File: config.mk
export PLATFORM = asap7
export DESIGN_NAME = dpcm_scheduler
export DESIGN_NICKNAME = d
export VERILOG_FILES = /design/src/rtl/dpcm_scheduler.sv
export SDC_FILE = /design/constraint.sdc
export NUM_CORES = 1
export LEC_CHECK = 0
export BUFFER_PORTS_ARGS = -buffer_cell BUFx4_ASAP7_75t_R
export CAP_MARGIN = 5
export CORE_ASPECT_RATIO = 2
export CORE_MARGIN = 1.5
export CORE_UTILIZATION = 51
export CORNER = TC
export DETAILED_ROUTE_END_ITERATION = 8
export PLACE_DENSITY = 0.79
export SLEW_MARGIN = 20
export SYNTH_ARGS = -nofsm -noshare
export SYNTH_HDL_FRONTEND = slang
export SYNTH_SLANG_ARGS = --single-unit
File: constraint.sdc
# times in ps, capacitances in fF
create_clock -name clk -period 270 [get_ports clk]
set_input_delay 27 -clock clk [delete_from_list [all_inputs] [get_ports clk]]
set_output_delay 27 -clock clk [all_outputs]
set_load 2 [all_outputs]
File: src/rtl/dpcm_scheduler.sv
`timescale 1ns/1ps
`default_nettype none
// ============================================================================
// dpcm_scheduler : round-robin time-multiplexer of one shared DPCM datapath
// Rev 1.0
// ============================================================================
module dpcm_scheduler #(
    parameter int NCH = 4,
    parameter int W   = 8
) (
    input  logic                   clk,
    input  logic                   rst,
    input  logic [NCH-1:0]         req_valid,
    output logic [NCH-1:0]         req_ready,
    input  logic [NCH*W-1:0]       req_data,
    input  logic                   ctx_clr,
    output logic [W-1:0]           dp_word_now,
    output logic [W-1:0]           dp_word_before,
    input  logic [W-1:0]           dp_result,
    output logic                   out_valid,
    input  logic                   out_ready,
    output logic [W-1:0]           out_data,
    output logic [$clog2(NCH)-1:0] out_ch
);

    localparam int CW = $clog2(NCH);

    typedef enum logic [1:0] {
        S_IDLE = 2'd0,
        S_CALC = 2'd1,
        S_OUT  = 2'd2
    } state_t;

    state_t        state_q;
    logic [W-1:0]  ctx_q [NCH];
    logic [W-1:0]  cur_q;
    logic [W-1:0]  now_hold_q;
    logic [W-1:0]  before_hold_q;
    logic [W-1:0]  out_data_q;
    logic [CW-1:0] ch_q;
    logic [CW-1:0] rr_ptr_q;
    logic [CW-1:0] out_ch_q;
    logic          out_valid_q;

    logic [CW-1:0] grant_d;
    logic [CW-1:0] idx_d;
    logic          found_d;
    logic [W-1:0]  sample_d;

    // First requester at or after rr_ptr, wrapping modulo NCH.
    always_comb begin
        grant_d = rr_ptr_q;
        found_d = 1'b0;
        idx_d   = '0;
        for (int k = 0; k < NCH; k++) begin
            idx_d = CW'((int'(rr_ptr_q) + k) % NCH);
            if (!found_d && req_valid[idx_d]) begin
                found_d = 1'b1;
                grant_d = idx_d;
            end
        end
    end

    assign sample_d = req_data[int'(grant_d)*W +: W];

    always_comb begin
        req_ready = '0;
        if (state_q == S_IDLE && found_d) begin
            req_ready[grant_d] = 1'b1;
        end
    end

    // The shared unit sees live operands only in CALC; otherwise the last pair is held.
    assign dp_word_now    = (state_q == S_CALC) ? cur_q        : now_hold_q;
    assign dp_word_before = (state_q == S_CALC) ? ctx_q[ch_q]  : before_hold_q;

    assign out_valid = out_valid_q;
    assign out_data  = out_data_q;
    assign out_ch    = out_ch_q;

    always_ff @(posedge clk or negedge rst) begin
        if (!rst) begin
            state_q       <= S_IDLE;
            cur_q         <= '0;
            now_hold_q    <= '0;
            before_hold_q <= '0;
            out_data_q    <= '0;
            ch_q          <= '0;
            rr_ptr_q      <= '0;
            out_ch_q      <= '0;
            out_valid_q   <= 1'b0;
            for (int i = 0; i < NCH; i++) begin
                ctx_q[i] <= '0;
            end
        end else begin
            case (state_q)
                S_IDLE: begin
                    if (found_d) begin
                        cur_q   <= sample_d;
                        ch_q    <= grant_d;
                        state_q <= S_CALC;
                    end
                end
                S_CALC: begin
                    now_hold_q    <= cur_q;
                    before_hold_q <= ctx_q[ch_q];
                    out_data_q    <= dp_result;
                    out_ch_q      <= ch_q;
                    out_valid_q   <= 1'b1;
                    ctx_q[ch_q]   <= cur_q;
                    state_q       <= S_OUT;
                end
                S_OUT: begin
                    if (out_ready) begin
                        out_valid_q <= 1'b0;
                        rr_ptr_q    <= (ch_q == CW'(NCH - 1)) ? '0 : ch_q + 1'b1;
                        state_q     <= S_IDLE;
                    end
                end
                default: state_q <= S_IDLE;
            endcase
            // Placed last so a clear overrides the CALC context write.
            if (ctx_clr) begin
                for (int i = 0; i < NCH; i++) begin
                    ctx_q[i] <= '0;
                end
            end
        end
    end

endmodule
`default_nettype wire
==> run metrics <==
power density cells 24,800 mW/mm^2; worst slack, placed -8.88 ps; Max Freq 3.14 GHz; worst vdd ir 6.11 mV; Die Y 17.9 um; setup_tns -828 ps; multi-input logic area 25.8 um^2; Seq pwr share 28.6%; top-area cell type share of the netlist area 49.0%; Seq/Total Area, Yosys 49.0%; most instantiated cells after synthesis DFFASRHQNx1 (73), AND2x2 (44), INVx1 (36), NAND2x1 (32), OA211x2 (29); gpl congestion 0.548; Final ANT Viol Nets 0; CTS Sinks 73; Synth async-reset ratio 100%; critical path peak fanout 4; site row count 54; Pint 1.19 mW; starting density of the core 52.3%; CP endpoint kind output pin; # setup viols final 28; Slowest Stage Delay on Critical Path 66 ps; CP max-delay cell DFFASRHQNx1; number of synthesized register bits 73; Slew HR 30.5%; # diodes 0; first-pass GRT wire length 2.00 mm; HPWL after DPL 932 um; synthesis-to-finish area growth 35.8%; GR Util M3 20.0%; vias in the first global route 4,045; GRT overflow 0; Least-Margin Pin Slew 223 ps; worst skew pair latency 63 ps; NumNets Final 599; sw power 707 uW; post-synthesis cell count 369; data arrival time of the worst path 292 ps; Pins Over Slew Limit 0; Tot GR Track Use 8.28%; CTS tree built; Layout Utilization 71.1%; crit path cell chain BUFx3 > NAND2x1 > OA211x2 > OAI21x1 > NOR2x1 > AND2x2 > BUFx6f; vias per cell 6.28; full die area 187 um^2; top-count cell post-synth DFFASRHQNx1; kind of critical path register to output pin; non-filler cells, final 664; mean area per synthesized cell 0.153 um^2; crit path time final 319 ps; H-tree levels 3; failing checks negative hold slack, negative setup slack; Synth Cell Area 56.5 um^2; Num CTS Buffers 9; power share of the combinational group 58.8%; leakage 55.2 nW; max cap viols 0; Synth area leaders DFFASRHQNx1 (49%), AND2x2 (6.8%), OA211x2 (6.0%), AOI211x1 (5.0%), NAND2x1 (5.0%); Clock Path Buffers 2; Clock Skew 4.09 ps; drt first pass iters 4; Sw Ratio 37.2%; fillcell total 518; status complete, but fails checks; Syn. warnings 1; Power Total 1.90 mW; routed length per instance 1.87 um; Final Cycle Share 118%; share of layout cells above drive strength 1 45.3%; M4 GRT Util 2.38%; total number of vias 4,168; startpoint types register; most used routing layer M3; Storage cell area 27.7 um^2; io pins 79; RSZ-0062 raised after global routing yes; hold crit path type input port to async pin; Clock power frac 12.6%; cell total after placement 625; Critical Path RT 243 ps; largest net degree at the start of global routing 74; core area 108 um^2; final hold vios 4; PortBufs 78; drc violations 0; drt total wl 1.24 mm; Horiz. Die Dim 10.4 um; initial detailed-routing violation count 103; fin worst setup slack -48.6 ps; synth unique cells 28; Synth area leader DFFASRHQNx1; root buf cell BUFx4; Clk pin slew, worst setup/hold paths 22 ps; Hold WS -6.35 ps; grt M2 use 14.6%; Primary FF master, synth DFFASRHQNx1
-- final cells by class --
type / count / share of cell area, %
Inverter: 36 / 2.09
Clock inverter: 2 / 0.228
Multi-Input combinational cell: 235 / 33.6
Clock buffer: 14 / 2.36
Tap cell: 108 / 4.11
Timing Repair Buffer: 123 / 17.3
Tie cell: 73 / 4.16
Sequential cell: 73 / 36.1
-- layer usage --
metal,wire (um),up-vias
M7,0,-
M6,0,0
M5,43,0
M4,93,40
M3,722,244
M2,383,2310
M1,-,1574
-- power by group through the flow --
| stage | registers (mW) | clock network, mW | logic, mW |
|---|---|---|---|
| after floorplan | 0.537 | 0 | 0.704 |
| after global placement | 0.546 | 0 | 0.981 |
| after detailed placement | 0.549 | 0 | 0.993 |
| after CTS | 0.544 | 0.240 | 1.12 |
| after global routing | 0.552 | 0.251 | 1.17 |
| final | 0.544 | 0.239 | 1.12 |
-- cell families (layout without fill, tap and decap cells) --
family          Yosys count  after routing  synth area share [%]
simple gates            115            115                  18.1
buf+inv                  60            175                  6.48
other cells               1             73                0.0775
flops                    73             73                  49.0
compound gates          120            120                  26.4
-- worst max-delay path: cells and delay by family, from the launching register on --
kind                   cells  cell delay (ps)
buffers and inverters      2               42
DFF                        1               66
AOI/OAI and AO/OA          2               67
and+or+nand+nor            3               52
-- per-stage QoR --
stage | hold slack (ps) | cell area [um^2]
floorplan | 5.84 | 59.6
detailed placement | 57.8 | 71.1
CTS | 0.00268 | 76.4
global route | 0.284 | 76.7
finish | -6.35 | 76.7
global placement | 56.3 | 71.1
-- registers in the layout, summed over array words and instances, names as in the netlist --
register       count
before_hold_q      8
ch_q               2
ctx_q             32
cur_q              8
now_hold_q         8
out_ch             2
out_data           8
out_valid          1
rr_ptr_q           2
state_q            2
-- layout by cell type (no fill, tap or decap), types with 22 or more instances in the layout --
master	instances
INVx1	34
OA211x2	29
AND2x2	41
BUFx4	72
BUFx6f	22
DFFASRHQNx1	73
BUFx3	23
TIEHIx1	73
NAND2x1	25
AO21x1	26
-- what timing repair did --
item,4_1_cts,5_1_grt
setup buffers,13,0
hold buffers,6,3
cloned,2,0
pin swaps,15,6
endpoints found under the hold margin,38,3
resized for setup,49,2
endpoints found under the setup margin,24,33
-- final timing paths --
path / startpoint / to / slack, ps / cells after the start
max: rr_ptr_q[0]$_DFFE_PN0P_ / req_ready[1] / -49 / 7
min: rst / now_hold_q[3]$_DFF_PN0_ / -6 / 2
max reg2reg: rr_ptr_q[0]$_DFFE_PN0P_ / cur_q[3]$_DFFE_PN0P_ / -19 / 8
min reg2reg: before_hold_q[3]$_DFF_PN0_ / before_hold_q[3]$_DFF_PN0_ / 59 / 1
max in group asynchronous: rst / rr_ptr_q[1]$_DFFE_PN0P_ / 207 / 2
min in group clk: dp_result[4] / out_data[4]$_DFFE_PN0P_ / 3 / 3
No activity file was read; power rests on OpenSTA's default activity.
